## config.mk

```make
export PLATFORM = asap7
export DESIGN_NAME = cla_sum_pipe_flat
export DESIGN_NICKNAME = d
export VERILOG_FILES = /design/src/rtl/cla_sum_pipe_if.sv /design/src/rtl/cla_sum_pipe.sv /design/src/flat_wrapper.sv
export SDC_FILE = /design/constraint.sdc
export NUM_CORES = 1
export LEC_CHECK = 0
export BUFFER_PORTS_ARGS = -buffer_cell BUFx2_ASAP7_75t_R
export CAP_MARGIN = 20
export CELL_PAD_IN_SITES_DETAIL_PLACEMENT = 1
export CELL_PAD_IN_SITES_GLOBAL_PLACEMENT = 2
export CORE_UTILIZATION = 39
export CORNER = WC
export DETAILED_ROUTE_END_ITERATION = 8
export GPL_ROUTABILITY_DRIVEN = 0
export PLACE_DENSITY = 0.88
export SLEW_MARGIN = 10
export SYNTH_ARGS = -nofsm -noshare
export SYNTH_HDL_FRONTEND = slang
export SYNTH_SLANG_ARGS = --single-unit
export TNS_END_PERCENT = 1
```

## constraint.sdc

```tcl
# times in ps, capacitances in fF
create_clock -name clk -period 530 [get_ports clk]
set_clock_uncertainty 20 [all_clocks]
set_input_delay 53 -clock clk [delete_from_list [all_inputs] [get_ports clk]]
set_output_delay 53 -clock clk [all_outputs]
set_load 0.5 [all_outputs]
```

## src/rtl/cla_sum_pipe_if.sv

```systemverilog
// cla_sum_pipe_if: handshake and data bundle for the pipelined CLA adder.
//   in_valid/in_ready   : operand handshake (producer -> adder)
//   a, b, cin           : operands and carry-in
//   out_valid/out_ready : result handshake (adder -> consumer)
//   sum, cout           : low WIDTH bits of a+b+cin and carry out
//   ovf                 : signed overflow, only when CLA_SUM_OVF_EN is defined
// Modports: master = operand producer / result consumer, slave = adder.
interface cla_sum_pipe_if #(
    parameter int unsigned WIDTH = 16
);
    logic             in_valid;
    logic             in_ready;
    logic [WIDTH-1:0] a;
    logic [WIDTH-1:0] b;
    logic             cin;
    logic             out_valid;
    logic             out_ready;
    logic [WIDTH-1:0] sum;
    logic             cout;
`ifdef CLA_SUM_OVF_EN
    logic             ovf;

    modport master (
        output in_valid, a, b, cin, out_ready,
        input  in_ready, out_valid, sum, cout, ovf
    );
    modport slave (
        input  in_valid, a, b, cin, out_ready,
        output in_ready, out_valid, sum, cout, ovf
    );
`else
    modport master (
        output in_valid, a, b, cin, out_ready,
        input  in_ready, out_valid, sum, cout
    );
    modport slave (
        input  in_valid, a, b, cin, out_ready,
        output in_ready, out_valid, sum, cout
    );
`endif
endinterface

```

## src/rtl/cla_sum_pipe.sv

```systemverilog
// cla_sum_pipe: two-stage pipelined carry-lookahead adder with valid/ready
// handshakes. Stage 1 registers bit and block propagate/generate terms,
// stage 2 resolves block carries by flattened lookahead and forms sum/cout.
// Ports:
//   clk    : clock, rising edge
//   rst_n  : asynchronous active-low reset
//   bus    : cla_sum_pipe_if.slave (operands, result, both handshakes)
// Optional feature macro: CLA_SUM_OVF_EN adds the signed overflow output.
// in_ready is combinational from out_ready; all other outputs are registered.
module cla_sum_pipe #(
    parameter int unsigned WIDTH = 16,
    parameter int unsigned BLK   = 4
) (
    input  logic          clk,
    input  logic          rst_n,
    cla_sum_pipe_if.slave bus
);
    localparam int unsigned NBLK = WIDTH / BLK;

    if ((WIDTH % BLK) != 0 || WIDTH < 8 || WIDTH > 64) begin : g_param_check
        $error("cla_sum_pipe: WIDTH must be 8..64 and a multiple of BLK");
    end

    logic             w_s1_en;
    logic             w_s2_en;
    logic [WIDTH-1:0] w_p;
    logic [WIDTH-1:0] w_g;
    logic [NBLK-1:0]  w_bp;
    logic [NBLK-1:0]  w_bg;
    logic [NBLK:0]    w_bc;
    logic [WIDTH-1:0] w_carry;
    logic [WIDTH-1:0] w_sum;

    logic             r_s1_valid;
    logic [WIDTH-1:0] r_p;
    logic [WIDTH-1:0] r_g;
    logic [NBLK-1:0]  r_bp;
    logic [NBLK-1:0]  r_bg;
    logic             r_cin;
    logic             r_out_valid;
    logic [WIDTH-1:0] r_sum;
    logic             r_cout;
`ifdef CLA_SUM_OVF_EN
    logic             r_a_msb;
    logic             r_b_msb;
    logic             r_ovf;
    logic             w_ovf;
`endif

    // Pipeline advance enables; a stage moves when the stage after it can take data.
    always_comb begin
        w_s2_en = !r_out_valid || bus.out_ready;
        w_s1_en = !r_s1_valid || w_s2_en;
    end

    // Stage 1: bit p/g and per-block group P/G (G built from the block bottom up).
    always_comb begin
        logic v_g;
        logic v_p;
        w_p  = bus.a ^ bus.b;
        w_g  = bus.a & bus.b;
        w_bp = '0;
        w_bg = '0;
        for (int k = 0; k < int'(NBLK); k++) begin
            v_g = 1'b0;
            v_p = 1'b1;
            for (int j = 0; j < int'(BLK); j++) begin
                v_g = w_g[k*int'(BLK)+j] | (w_p[k*int'(BLK)+j] & v_g);
                v_p = v_p & w_p[k*int'(BLK)+j];
            end
            w_bp[k] = v_p;
            w_bg[k] = v_g;
        end
    end

    // Stage 2: each block carry is a flat OR of G_j/cin terms gated by the P's above them.
    always_comb begin
        logic v_c;
        logic v_term;
        w_bc    = '0;
        w_bc[0] = r_cin;
        for (int k = 0; k < int'(NBLK); k++) begin
            v_c = r_cin;
            for (int m = 0; m <= k; m++) begin
                v_c = v_c & r_bp[m];
            end
            for (int j = 0; j <= k; j++) begin
                v_term = r_bg[j];
                for (int m = j + 1; m <= k; m++) begin
                    v_term = v_term & r_bp[m];
                end
                v_c = v_c | v_term;
            end
            w_bc[k+1] = v_c;
        end
        // Bit carries ripple only within a block, seeded by its lookahead carry.
        w_carry = '0;
        for (int k = 0; k < int'(NBLK); k++) begin
            v_c = w_bc[k];
            for (int j = 0; j < int'(BLK); j++) begin
                w_carry[k*int'(BLK)+j] = v_c;
                v_c = r_g[k*int'(BLK)+j] | (r_p[k*int'(BLK)+j] & v_c);
            end
        end
        w_sum = r_p ^ w_carry;
    end

`ifdef CLA_SUM_OVF_EN
    // Like-signed operands producing a differently signed result.
    assign w_ovf = (r_a_msb == r_b_msb) && (w_sum[WIDTH-1] != r_a_msb);
`endif

    // Pipeline registers; data moves only with valid data so bubbles never overwrite results.
    always_ff @(posedge clk or negedge rst_n) begin
        if (!rst_n) begin
            r_s1_valid  <= 1'b0;
            r_p         <= '0;
            r_g         <= '0;
            r_bp        <= '0;
            r_bg        <= '0;
            r_cin       <= 1'b0;
            r_out_valid <= 1'b0;
            r_sum       <= '0;
            r_cout      <= 1'b0;
`ifdef CLA_SUM_OVF_EN
            r_a_msb     <= 1'b0;
            r_b_msb     <= 1'b0;
            r_ovf       <= 1'b0;
`endif
        end else begin
            if (w_s1_en) begin
                r_s1_valid <= bus.in_valid;
            end
            if (w_s1_en && bus.in_valid) begin
                r_p   <= w_p;
                r_g   <= w_g;
                r_bp  <= w_bp;
                r_bg  <= w_bg;
                r_cin <= bus.cin;
`ifdef CLA_SUM_OVF_EN
                r_a_msb <= bus.a[WIDTH-1];
                r_b_msb <= bus.b[WIDTH-1];
`endif
            end
            if (w_s2_en) begin
                r_out_valid <= r_s1_valid;
            end
            if (w_s2_en && r_s1_valid) begin
                r_sum  <= w_sum;
                r_cout <= w_bc[NBLK];
`ifdef CLA_SUM_OVF_EN
                r_ovf  <= w_ovf;
`endif
            end
        end
    end

    assign bus.in_ready  = w_s1_en;
    assign bus.out_valid = r_out_valid;
    assign bus.sum       = r_sum;
    assign bus.cout      = r_cout;
`ifdef CLA_SUM_OVF_EN
    assign bus.ovf       = r_ovf;
`endif

endmodule

```

## src/flat_wrapper.sv

```systemverilog
// flat-port wrapper written by rule: the top's interface ports become plain ports
module cla_sum_pipe_flat 
#(
    parameter int unsigned WIDTH = 16,
    parameter int unsigned BLK   = 4
)
  (clk, rst_n, bus_in_valid, bus_a, bus_b, bus_cin, bus_out_ready, bus_in_ready, bus_out_valid, bus_sum, bus_cout);
  cla_sum_pipe_if #(.WIDTH(WIDTH)) bus_i ();
  input  logic clk;
  input  logic rst_n;
  input wire logic [$bits(bus_i.in_valid)-1:0] bus_in_valid;
  input wire logic [$bits(bus_i.a)-1:0] bus_a;
  input wire logic [$bits(bus_i.b)-1:0] bus_b;
  input wire logic [$bits(bus_i.cin)-1:0] bus_cin;
  input wire logic [$bits(bus_i.out_ready)-1:0] bus_out_ready;
  output wire logic [$bits(bus_i.in_ready)-1:0] bus_in_ready;
  output wire logic [$bits(bus_i.out_valid)-1:0] bus_out_valid;
  output wire logic [$bits(bus_i.sum)-1:0] bus_sum;
  output wire logic [$bits(bus_i.cout)-1:0] bus_cout;
  assign bus_i.in_valid = bus_in_valid;
  assign bus_i.a = bus_a;
  assign bus_i.b = bus_b;
  assign bus_i.cin = bus_cin;
  assign bus_i.out_ready = bus_out_ready;
  assign bus_in_ready = bus_i.in_ready;
  assign bus_out_valid = bus_i.out_valid;
  assign bus_sum = bus_i.sum;
  assign bus_cout = bus_i.cout;
  cla_sum_pipe #(.WIDTH(WIDTH), .BLK(BLK)) u_core (.clk(clk), .rst_n(rst_n), .bus(bus_i));
endmodule
```

# --- Word level (Yosys, flattened, before mapping) ---
# Index checks and enable logic that the tools add are counted.
totals:
  register_bits: 59
  out_inout_bits: 19
  in_bits: 37
  elab_cells: 98
op_classes:
  reduce_logical: 6
  n_bitwise: 83
op_table:
  columns: ["cell", "n"]
  rows:
  - ["$and A1 B1 Y1", 46]
  - ["$or A1 B1 Y1", 34]
  - ["$xor A16 B16 Y16", 2]
  - ["$and A16 B16 Y16", 1]
  - ["$logic_and A1 B1 Y1", 2]
  - ["$logic_not A1 Y1", 2]
  - ["$logic_or A1 B1 Y1", 2]

# --- Logic depth before layout (Yosys ltp) ---
# Gate-level depths: netlist of the first run.
depth:
  word_depth: 13
  mapped_depth: 6
  ltp_nobuf: 4

# --- Least setup slack after synthesis of the first run ---
# Ideal clock, no wire load.
synth_path:
  path_type: "register to register"
  from: "register u_core.r_bg[1]"
  to: "register u_core.r_sum[15] (netlist: u_core.bus.sum[15])"
  n_path_buf: 1
  path_slack_ps: 120.0
  setup_time_ps: 10.6
  t_arrival_ps: 379.4
  period_less_slack_ps: 410.0
  path_stages_with_launch: 6
  required_time_ps: 499.4
  path_cell_list: "DFFASRHQNx1 OA211x2 OA21x2 OR5x1 OA211x2 BUFx6f"
synth_via:
  elab_chain_cells: 10
synth_rtl:
  columns: ["element", "line", "rtl"]
  rows:
  - ["start, declared", "cla_sum_pipe.sv:38", "logic [NBLK-1:0] r_bg;"]
  - ["start signal, assigned", "cla_sum_pipe.sv:138", "r_bg <= w_bg;"]
  - ["$and A1 B1 Y1", "cla_sum_pipe.sv:90", "v_term = v_term & r_bp[m];"]
  - ["$or A1 B1 Y1 (2 in series)", "cla_sum_pipe.sv:92", "v_c = v_c | v_term;"]
  - ["$and A1 B1 Y1", "cla_sum_pipe.sv:102", "v_c = r_g[k*int'(BLK)+j] | (r_p[k*int'(BLK)+j] & v_c);"]
  - ["$or A1 B1 Y1", "cla_sum_pipe.sv:102", null]
  - ["$and A1 B1 Y1", "cla_sum_pipe.sv:102", null]
  - ["$or A1 B1 Y1", "cla_sum_pipe.sv:102", null]
  - ["$and A1 B1 Y1", "cla_sum_pipe.sv:102", null]
  - ["$or A1 B1 Y1", "cla_sum_pipe.sv:102", null]
  - ["$xor A16 B16 Y16", "cla_sum_pipe.sv:105", "w_sum = r_p ^ w_carry;"]
  - ["end signal, assigned", "cla_sum_pipe.sv:149", "r_sum <= w_sum;"]
  - ["end, declared", "cla_sum_pipe.sv:41", "logic [WIDTH-1:0] r_sum;"]
# No other way between the ends.
# A chain may end at the register's enable or synchronous reset.

# --- Final worst setup path of the first run ---
layout_path:
  from: "register u_core.r_out_valid (netlist: u_core.bus.out_valid)"
  to: "register u_core.r_sum[15] (netlist: u_core.bus.sum[15])"
layout_via:
  elab_chain_cells: 3
layout_rtl:
  columns: ["element", "line", "rtl"]
  rows:
  - ["start, declared", "cla_sum_pipe.sv:40", "logic r_out_valid;"]
  - ["start signal, assigned", "cla_sum_pipe.sv:146", "r_out_valid <= r_s1_valid;"]
  - ["$logic_not A1 Y1", "cla_sum_pipe.sv:52", "w_s2_en = !r_out_valid || bus.out_ready;"]
  - ["$logic_or A1 B1 Y1", "cla_sum_pipe.sv:52", null]
  - ["$logic_and A1 B1 Y1", "cla_sum_pipe.sv:148", "if (w_s2_en && r_s1_valid) begin"]
# No other way between the ends.

==> results of run 1 <==
## layer usage
metal | part of all wire | GRT usage | up-vias | routed length, um
M3 | 0.51 | 0.1541 | 136 | 496
M4 | 0.055 | 0.01635 | 45 | 54
M1 | - | - | 1275 | -
M2 | 0.40 | 0.1656 | 1908 | 389
M5 | 0.038 | 0.02335 | 2 | 37
M7 | 0 | 0 | - | 0
M6 | 0 | 0 | 0 | 0
## report_power, final
group / switching (mW) / internal (mW)
Combinational: 0.0456 / 0.0601
Sequential: 0.0148 / 0.111
Clock: 0.0298 / 0.0234
Total: 0.0903 / 0.194
## worst max-delay path: cells and delay by family, from the launching register on
kind | cells | cell delay [ps]
and+or+nand+nor | 3 | 241
DFF | 1 | 128
AOI/OAI and AO/OA | 1 | 39
## how the worst min path moves through the flow
stage	cells after the start	to	slack, ps	from
3_5_place_dp	1	u_core.bus.cout	70	u_core.bus.cout
4_1_cts	4	u_core.r_g[2]	0.09	bus_a[2]
3_3_place_gp	2	u_core.r_cin	70	bus_cin
6_report	2	u_core.r_g[5]	0.1	rst_n
2_1_floorplan	0	u_core.bus.cout	5	rst_n
5_1_grt	4	u_core.r_g[2]	1	bus_a[2]
## final cells by class
| cell class | instances | area (um2) | share of cell area |
|---|---|---|---|
| Multi-Input combinational cell | 209 | 22.22 | 0.3939 |
| Sequential cell | 56 | 21.23 | 0.3763 |
| Timing Repair Buffer | 78 | 5.745 | 0.1018 |
| Tie cell | 56 | 2.449 | 0.04342 |
| Tap cell | 80 | 2.333 | 0.04135 |
| Inverter | 36 | 1.575 | 0.02791 |
| Clock buffer | 7 | 0.8602 | 0.01525 |
## cells in the mapped netlist
| library cell | instances |
|---|---|
| OA21x2 | 43 |
| OR2x2 | 8 |
| AND3x1 | 15 |
| AOI21x1 | 3 |
| OR4x1 | 9 |
| MAJx2 | 4 |
| BUFx2 | 13 |
| OA211x2 | 7 |
| OR5x1 | 2 |
| INVx1 | 36 |
| OR3x1 | 5 |
| AO22x1 | 4 |
| TIEHIx1 | 1 |
| XNOR2x2 | 2 |
| AOI221x1 | 1 |
| AND5x1 | 4 |
| OAI21x1 | 5 |
| DFFASRHQNx1 | 56 |
| XOR2x2 | 22 |
| AO221x1 | 1 |
| AND4x1 | 5 |
| AO21x1 | 29 |
| OA31x2 | 1 |
| BUFx6f | 1 |
| NOR2x1 | 9 |
| OA22x2 | 1 |
| NAND2x1 | 22 |
| AND2x2 | 6 |
| BUFx3 | 2 |
| OR4x2 | 1 |
## flip-flops by register name (all words and copies together), names as in the netlist
register,count
u_core.bus.cout,1
u_core.bus.out_valid,1
u_core.bus.sum,16
u_core.r_bg,4
u_core.r_bp,4
u_core.r_cin,1
u_core.r_g,12
u_core.r_p,16
u_core.r_s1_valid,1
## cells by family (layout without fill, tap and decap cells)
logic type	after synthesis	after routing
other	1	56
flip-flops	56	56
adder cells (fa/ha/maj)	4	4
buffers and inverters	52	121
AND/OR/NAND/NOR	86	86
AO/OA/AOI/OAI	95	95
XOR/XNOR	24	24
## stage by stage
step	utilization	power (mW)	setup WS, ps	instance area (um2)
after global routing	0.4812	0.2955	64.05	56.41
after floorplan	-	0.2069	120.0	48.74
final	0.4812	0.2851	78.16	56.41
after global placement	0.4627	0.2318	90.72	54.24
after CTS	0.4812	0.2863	78.22	56.41
after detailed placement	0.4627	0.2335	79.57	54.24
==> impl_metrics.env, run 1 <==
export IMPL_nNetsFinal=479
export IMPL_worstSetupPathType="register to register"
export IMPL_drt_iter0_drc=55
export IMPL_area_growth_synth_to_final_pct=21.74
export IMPL_depth_of_the_worst_register_to_register_path=4
export IMPL_netlist_area_leader_share=0.4581
export IMPL_synthAdderAreaFrac=0.01133
export IMPL_drt_total_wl_um=978
export IMPL_timing_worst_slew_pin_value_ps=236.7
export IMPL_placedCellCount=497
export IMPL_route_detailed_drc=0
export IMPL_fin_setup_tns_ps=0
export IMPL_wl_per_cell_um=1.874
export IMPL_critical_path_arrival_ps=499
export IMPL_die_h_um=12.90
export IMPL_area_fraction_in_compound_gates_after_synthesis=0.2140
export IMPL_largest_fanout_on_the_critical_path=15
export IMPL_final_instance_count_excl_fill=522
export IMPL_root_buffer="BUFx4"
export IMPL_buffer_ports_inserted=55
export IMPL_achievable_frequency_mhz=2213
export IMPL_cts_inserted_buffers=5
export IMPL_post_synth_main_area_contributors="DFFASRHQNx1 (46%), OA21x2 (9.5%), XOR2x2 (7.6%), AO21x1 (5.5%), NAND2x1 (4.2%)"
export IMPL_cts_tree="done"
export IMPL_ys_seq_area_frac=0.4581
export IMPL_cp_data_required_time_ps=577
export IMPL_numClockSinks=56
export IMPL_cts_resized_gates=0
export IMPL_clock_path_buffers=2
export IMPL_crit_path_top_delay_cell="DFFASRHQNx1"
export IMPL_synth_distinct_cells=30
export IMPL_std_cell_rows=40
export IMPL_start_util=0.3953
export IMPL_largest_family_of_logic_cells_by_synthesized_area="compound AO/OA/AOI/OAI gates"
export IMPL_most_common_cell_after_layout_fill_and_taps_aside="BUFx2"
export IMPL_yosys_warnings=1
export IMPL_synthXorXnorAreaFrac=0.08307
export IMPL_die_width_um=12.90
export IMPL_yosys_register_bits=56
export IMPL_io_pins=56
export IMPL_crit_reg2reg_capture="u_core.bus.sum[15]"
export IMPL_grt_first_pass_wirelength_um=1588
export IMPL_critical_path_max_stage_delay_ps=128
export IMPL_clk_insertion_delay_late_ps=87
export IMPL_pin_count_of_the_biggest_net_entering_global_routing=51
export IMPL_timing_hold_worst_class="input pin to async pin"
export IMPL_layout_min_cycle_time_ps=451.8
export IMPL_worst_ir_drop_vdd_mv=2.061
export IMPL_design_die_area_um2=166.4
export IMPL_final_max_slew_viol_count=0
export IMPL_synthDominantAreaCellType="DFFASRHQNx1"
export IMPL_worstSetupStartpoint="u_core.bus.out_valid"
export IMPL_detail_route_first_pass_iterations=3
export IMPL_setup_violations=0
export IMPL_power_per_cell_area_nw_per_um2=5055
export IMPL_antenna_violating_nets_left=0
export IMPL_synth_area_um2=46.34
export IMPL_grt_setup_unrepaired="false"
export IMPL_max_cap_viol_count=0
export IMPL_slew_limit_headroom=0.2605
export IMPL_drive_above_1_share=0.4072
export IMPL_simple_logic_cell_fraction_of_the_synthesized_area=0.1712
export IMPL_cts_clk_slew_worst_paths_ps=47
export IMPL_r2r_start="u_core.bus.out_valid"
export IMPL_place_hpwl_um=714.8
export IMPL_post_synthesis_instance_total=318
export IMPL_hold_buffers=18
export IMPL_cts_setup_buffers=0
export IMPL_outcome="finished, final reports clean"
export IMPL_power_leakage_nw=488.6
export IMPL_whs_ps=0.1387
export IMPL_endpoint="u_core.bus.sum[15]"
export IMPL_n_antenna_cell=0
export IMPL_cts_htree_levels=2
export IMPL_number_of_global_route_vias_before_repair=3333
export IMPL_timing_final_hold_violations=0
export IMPL_r2r_slack_ps=78
export IMPL_worstPathCellList="OR2x2, NAND2x1, OR5x1, OA211x2"
export IMPL_globalRouteOverflowTotal=0
export IMPL_end_kind="register"
export IMPL_layout_worst_path_cycle_share=0.8525
export IMPL_layout_cells_most_common_list="BUFx2 (76), DFFASRHQNx1 (56), TIEHIx1 (56)"
export IMPL_grt_total_usage=0.07357
export IMPL_floorplan_core_area_um2=117.2
export IMPL_filler_cell_count=788
export IMPL_vias_per_cell=6.448
export IMPL_element_type_at_the_critical_path_start="register"
export IMPL_route_vias_total=3366
export IMPL_postSynthAreaPerCell_um2=0.1457
Power figures use the tool's default switching activity.
==> run 2: changes to the inputs <==
--- a/config.mk
+++ b/config.mk
@@ -5,15 +5,17 @@
 export SDC_FILE = /design/constraint.sdc
 export NUM_CORES = 1
 export LEC_CHECK = 0
+export ABC_AREA = 1
 export BUFFER_PORTS_ARGS = -buffer_cell BUFx2_ASAP7_75t_R
 export CAP_MARGIN = 20
 export CELL_PAD_IN_SITES_DETAIL_PLACEMENT = 1
 export CELL_PAD_IN_SITES_GLOBAL_PLACEMENT = 2
-export CORE_UTILIZATION = 39
+export CORE_UTILIZATION = 34
 export CORNER = WC
+export CTS_CLUSTER_SIZE = 12
 export DETAILED_ROUTE_END_ITERATION = 8
 export GPL_ROUTABILITY_DRIVEN = 0
-export PLACE_DENSITY = 0.88
+export PLACE_DENSITY = 0.83
 export SLEW_MARGIN = 10
 export SYNTH_ARGS = -nofsm -noshare
 export SYNTH_HDL_FRONTEND = slang
==> constraint.sdc (replaced) <==
# times in ps, capacitances in fF
create_clock -name clk -period 370 [get_ports clk]
set_clock_uncertainty 20 [all_clocks]
set_input_delay 37 -clock clk [delete_from_list [all_inputs] [get_ports clk]]
set_output_delay 37 -clock clk [all_outputs]
set_load 0.5 [all_outputs]
==> run 2 against run 1 <==
Net effect: the flow now finishes with violations (setup timing); sequential share of layout area shrank 2.3 points; die area increased by 6.8%; flip-flop and latch count did not move; area after synthesis down 5.8%; total power rose by 36%; design area increased by 6.5%; critical path type unchanged; critical endpoint unchanged; largest power group unchanged.
==> impl_metrics.env, run 2 <==
export IMPL_element_type_at_the_critical_path_start="register"
export IMPL_synth_area_um2=43.64
export IMPL_cts_inserted_buffers=5
export IMPL_final_instance_count_excl_fill=580
export IMPL_synth_top_cells_by_count="DFFASRHQNx1 (56), INVx1 (42), AO21x1 (39), NOR2x1 (32), OA21x2 (20)"
export IMPL_worstSetupPathType="register to register"
export IMPL_critical_path_arrival_ps=431
export IMPL_placedCellCount=511
export IMPL_synthDominantAreaCellType="DFFASRHQNx1"
export IMPL_worst_hold_startpoint="bus_in_valid"
export IMPL_power_per_cell_area_nw_per_um2=6468
export IMPL_preCtsSetupSlack_ps=-11.76
export IMPL_pin_count_of_the_biggest_net_entering_global_routing=48
export IMPL_timing_hold_worst_class="input pin to register"
export IMPL_clock_path_buffers=2
export IMPL_vias_per_cell=5.740
export IMPL_drt_total_wl_um=938
export IMPL_achievable_frequency_mhz=2572
export IMPL_report_power_total_mw=0.3887
export IMPL_n_antenna_cell=0
export IMPL_cts_tree="done"
export IMPL_crit_top_cell="OAI21x1"
export IMPL_setup_violations=7
export IMPL_synth_ff_type="DFFASRHQNx1"
export IMPL_antenna_violating_nets_left=0
export IMPL_worst_ir_drop_vdd_mv=2.937
export IMPL_largest_fanout_on_the_critical_path=3
export IMPL_m3RoutedLength_um=513
export IMPL_floorplan_core_area_um2=124.9
export IMPL_grt_total_usage=0.06816
export IMPL_cts_clk_slew_worst_paths_ps=47
export IMPL_worst_slack_ps=-18.84
export IMPL_post_synthesis_instance_total=299
export IMPL_start_util=0.3493
export IMPL_yosys_warnings=1
export IMPL_place_hpwl_um=665.5
export IMPL_io_pins=56
export IMPL_asyncSetResetFlopFracSynth=1.000
export IMPL_worstPathCellList="OAI21x1, AOI21x1, OAI21x1, AOI21x1, OAI21x1, AOI21x1, XOR2x2, OAI21x1"
export IMPL_clk_insertion_delay_late_ps=88
export IMPL_cts_htree_levels=2
export IMPL_m4RoutedLength_um=47
export IMPL_violations_in_the_final_reports="setup timing"
export IMPL_postLayoutCoreUtil=0.4810
export IMPL_slew_limit_headroom=0.2973
export IMPL_most_common_cell_after_layout_fill_and_taps_aside="BUFx2"
export IMPL_critical_path_max_stage_delay_ps=108
export IMPL_route_vias_total=3329
export IMPL_timing_final_hold_violations=0
export IMPL_drive_above_1_share=0.4317
export IMPL_drt_iter0_drc=92
export IMPL_root_buffer="BUFx4"
export IMPL_area_growth_synth_to_final_pct=37.72
export IMPL_grt_setup_unrepaired="true"
export IMPL_yosys_register_bits=56
export IMPL_routed_m2_length_um=335
export IMPL_layout_worst_path_cycle_share=1.051
export IMPL_die_width_um=13.33
export IMPL_die_h_um=13.33
export IMPL_detail_route_first_pass_iterations=3
export IMPL_ys_seq_area_frac=0.4865
export IMPL_netlist_area_leader_share=0.4865
export IMPL_power_leakage_nw=549.3
export IMPL_layout_cells_most_common_list="BUFx2 (135), DFFASRHQNx1 (56), TIEHIx1 (56)"
export IMPL_std_cell_rows=41
export IMPL_grt_first_pass_wirelength_um=1570
export IMPL_timing_worst_slew_pin_value_ps=224.9
export IMPL_synth_most_common_cell="DFFASRHQNx1"
export IMPL_post_synth_main_area_contributors="DFFASRHQNx1 (49%), AO21x1 (7.8%), NOR2x1 (6.4%), XOR2x2 (4.8%), OA21x2 (4.7%)"
export IMPL_r2r_start="u_core.r_cin"
export IMPL_max_cap_viol_count=0
export IMPL_route_detailed_drc=0
export IMPL_final_max_slew_viol_count=0
export IMPL_filler_cell_count=877
export IMPL_end_kind="register"
export IMPL_design_die_area_um2=177.7
export IMPL_postSynthAreaPerCell_um2=0.1459
export IMPL_number_of_global_route_vias_before_repair=3395
export IMPL_crit_path_top_delay_cell="DFFASRHQNx1"
export IMPL_worstSetupStartpoint="u_core.r_cin"
export IMPL_cts_setup_buffers=0
export IMPL_cp_data_required_time_ps=412
export IMPL_globalRouteOverflowTotal=0
export IMPL_numClockSinks=56
export IMPL_outcome="finished with violations"
export IMPL_synth_distinct_cells=27
export IMPL_whs_ps=2.684
export IMPL_nNetsFinal=534
export IMPL_buffer_ports_inserted=55
export IMPL_wl_per_cell_um=1.617
export IMPL_layout_min_cycle_time_ps=388.8
## run 2: metrics by stage
stage               instance area, um2  TNS [ps]
CTS                              59.71    -102.2
finish                           60.10    -94.45
detailed placement               54.35    -42.98
floorplan                        46.04    -371.6
global route                     60.10    -200.3
global placement                 54.35    -11.61
## run 2: report_power, final
group	internal [mW]	total [mW]	switching, mW
clock	0.0288	0.0745	0.0457
sequential	0.148	0.164	0.0162
combinational	0.0830	0.150	0.0665
total	0.260	0.389	0.128
## run 2: critical path: cells and delay by family, from the launching register on
family / cells / cell delay, ps
compound gates: 7 / 189
xor+xnor: 1 / 44
flops: 1 / 108
## run 2: kinds of logic (layout without fill, tap and decap cells)
group | after synthesis | in the layout | share of synthesized area
adders and majority gates | 6 | 6 | 0.01804
other | 1 | 56 | 0.001002
xor gates and xnor gates | 17 | 17 | 0.06281
buffers and inverters | 55 | 199 | 0.06549
and+or+nand+nor | 71 | 71 | 0.1463
DFF | 56 | 56 | 0.4865
AOI/OAI and AO/OA | 93 | 93 | 0.2198
## run 2: routing by layer
metal,share of wire,global-route usage,vias to the layer above
M3,0.55,0.1561,122
M4,0.050,0.01745,40
M1,-,-,1303
M2,0.36,0.1339,1864
M5,0.044,0.02296,0
M6,0,0,0
M7,0,0,-
## run 2: final cells by class
type	instances	area, um2	area share
sequential	56	21.23	0.3532
multi-input combinational	187	19.51	0.3246
timing repair buffer	148	11.74	0.1953
tie	56	2.449	0.04076
tap	82	2.391	0.03979
inverter	43	1.925	0.03202
clock buffer	6	0.6853	0.01140
clock inverter	2	0.1750	0.002911
## run 2: final timing paths
kind,slack (ps),endpoint,cells after the start
setup / recovery,-19,u_core.bus.sum[15],8
hold / removal,3,u_core.r_p[9],4
setup reg to reg,-19,u_core.bus.sum[15],8
hold reg to reg,61,u_core.bus.cout,1
max in group asynchronous,184,u_core.bus.sum[13],4
min in group asynchronous,7,u_core.r_g[5],3
## run 2: timing repair
| action | in CTS | in global routing |
|---|---|---|
| setup endpoints to repair | 9 | 35 |
| gates resized for setup | 3 | 6 |
| pin swaps | 1 | 1 |
| hold buffers | 61 | 0 |
| hold endpoints to repair | 93 | 0 |
==> run 3: changes to the inputs <==
--- a/config.mk
+++ b/config.mk
@@ -8,7 +8,7 @@
 export ABC_AREA = 1
 export BUFFER_PORTS_ARGS = -buffer_cell BUFx2_ASAP7_75t_R
 export CAP_MARGIN = 20
-export CELL_PAD_IN_SITES_DETAIL_PLACEMENT = 1
+export CELL_PAD_IN_SITES_DETAIL_PLACEMENT = 2
 export CELL_PAD_IN_SITES_GLOBAL_PLACEMENT = 2
 export CORE_UTILIZATION = 34
 export CORNER = WC
==> run 3 against run 2 <==
Net effect: the flow still finishes with violations (setup timing); sequential power about the same; hold slack worse by 1.9 ps; design area up 0.61%; cell count down 0.17%; routed wire length up 22%; largest cell class unchanged.
==> impl_metrics.env, run 3 (same netlist as run 2, synthesis figures left out) <==
export IMPL_drive_above_1_share=0.4326
export IMPL_timing_final_hold_violations=0
export IMPL_fin_setup_tns_ps=-153.4
export IMPL_grt_first_pass_wirelength_um=1796
export IMPL_critical_path_arrival_ps=433
export IMPL_filler_cell_count=833
export IMPL_number_of_global_route_vias_before_repair=3580
export IMPL_worst_path_dominant_cell_family="compound AO/OA/AOI/OAI gates"
export IMPL_whs_ps=0.7659
export IMPL_drt_iter0_drc=34
export IMPL_buffer_ports_inserted=55
export IMPL_timing_worst_slew_pin_value_ps=104.2
export IMPL_cts_tree="done"
export IMPL_cts_htree_levels=2
export IMPL_nNetsFinal=534
export IMPL_critical_path_max_stage_delay_ps=106
export IMPL_io_pins=56
export IMPL_routed_m2_length_um=397
export IMPL_r2r_slack_ps=-22
export IMPL_n_antenna_cell=0
export IMPL_die_h_um=13.33
export IMPL_numClockSinks=56
export IMPL_power_leakage_nw=558.2
export IMPL_place_hpwl_um=732
export IMPL_element_type_at_the_critical_path_start="register"
export IMPL_outcome="finished with violations"
export IMPL_timing_hold_worst_class="input pin to register"
export IMPL_layout_worst_path_cycle_share=1.060
export IMPL_detail_route_first_pass_iterations=2
export IMPL_layout_cells_most_common_list="BUFx2 (133), DFFASRHQNx1 (56), TIEHIx1 (56)"
export IMPL_worstPathCellList="OAI21x1, AOI21x1, OAI21x1, AOI21x1, OAI21x1, AOI21x1, XOR2x2, OAI21x1"
export IMPL_cts_setup_buffers=0
export IMPL_start_util=0.3493
export IMPL_worstSetupPathType="register to register"
export IMPL_wl_per_cell_um=1.979
export IMPL_final_max_slew_viol_count=0
export IMPL_m3RoutedLength_um=656
export IMPL_setup_violations=18
export IMPL_globalRouteOverflowTotal=0
export IMPL_vias_per_cell=5.912
export IMPL_power_per_cell_area_nw_per_um2=6543
export IMPL_critical_path_buf_inv_count=0
export IMPL_route_detailed_drc=0
export IMPL_routed_top_layer="M5"
export IMPL_achievable_frequency_mhz=2550
export IMPL_cp_data_required_time_ps=411
export IMPL_design_die_area_um2=177.7
export IMPL_register_area_um2=21.23
export IMPL_slew_limit_headroom=0.6745
export IMPL_pin_count_of_the_biggest_net_entering_global_routing=57
export IMPL_crit_top_cell="OAI21x1"
export IMPL_violations_in_the_final_reports="setup timing"
export IMPL_std_cell_rows=41
export IMPL_postLayoutCoreUtil=0.4840
export IMPL_drt_total_wl_um=1146
export IMPL_die_width_um=13.33
export IMPL_clk_insertion_delay_late_ps=87
export IMPL_layout_min_cycle_time_ps=392.2
export IMPL_most_common_cell_after_layout_fill_and_taps_aside="BUFx2"
export IMPL_max_cap_viol_count=0
export IMPL_report_power_total_mw=0.3956
export IMPL_grt_setup_unrepaired="true"
export IMPL_area_growth_synth_to_final_pct=38.56
export IMPL_worst_ir_drop_vdd_mv=2.842
export IMPL_clock_path_buffers=2
export IMPL_cts_clk_slew_worst_paths_ps=44
export IMPL_grt_total_usage=0.07901
export IMPL_crit_path_top_delay_cell="DFFASRHQNx1"
export IMPL_cts_inserted_buffers=5
export IMPL_largest_fanout_on_the_critical_path=3
export IMPL_route_vias_total=3423
export IMPL_floorplan_core_area_um2=124.9
export IMPL_root_buffer="BUFx4"
export IMPL_antenna_violating_nets_left=0
export IMPL_multi_input_area_um2=19.51
export IMPL_m4RoutedLength_um=54
export IMPL_end_kind="register"
export IMPL_worst_slack_ps=-22.19
[run 3: cell types whose count changed in the layout (fill, tap and decap cells not counted), sizes merged]
cell	change
INV	-2
BUF	+1
[run 3: report_power, final]
part           switching, mW  total (mW)  internal [mW]  leakage (nW)
registers             0.0167       0.165          0.148           128
logic                 0.0706       0.155         0.0836           415
clock network         0.0427      0.0762         0.0335          14.9
[run 3: worst paths after layout]
kind,start,to,cells after the start
worst min register to register,u_core.bus.cout,u_core.bus.cout,1
worst min-delay path,bus_in_valid,u_core.r_p[11],4
min in group asynchronous,rst_n,u_core.bus.sum[6],5
worst max-delay path,u_core.r_bp[0],u_core.bus.sum[15],8
max in group asynchronous,rst_n,u_core.r_g[14],6
worst max register to register,u_core.r_bp[0],u_core.bus.sum[15],8
[run 3: final cells by class]
| type | instances | share of cell area |
|---|---|---|
| Tap cell | 82 | 0.03955 |
| Timing Repair Buffer | 148 | 0.1999 |
| Multi-Input combinational cell | 187 | 0.3226 |
| Tie cell | 56 | 0.04051 |
| Clock buffer | 7 | 0.01423 |
| Sequential cell | 56 | 0.3511 |
| Inverter | 43 | 0.03207 |
[run 3: routing by layer]
layer  vias up  track usage
M2        1947       0.1496
M6           0            0
M7           -            0
M1        1301            -
M3         134       0.1880
M4          41      0.02171
M5           0      0.02203
[run 3: tightest hold or removal path, cell delays in order]
cell	delay [ps]
BUFx2	19
BUFx2	35
AO21x1	34
OAI21x1	11
[run 3: stage by stage]
step | setup slack, ps | instance area [um2] | std cells
detailed placement | -12.41 | 54.35 | 511
global placement | -6.843 | 54.35 | 511
finish | -22.19 | 60.46 | 579
floorplan | -37.31 | 46.04 | 354
CTS | -16.47 | 59.37 | 571
global route | -38.77 | 60.46 | 579
[run 3: timing repair]
action,4_1_cts,5_1_grt
hold buffers,53,6
pin swaps,2,2
endpoints found under the setup margin,15,40
hold endpoints to repair,88,20
gates resized for setup,6,4
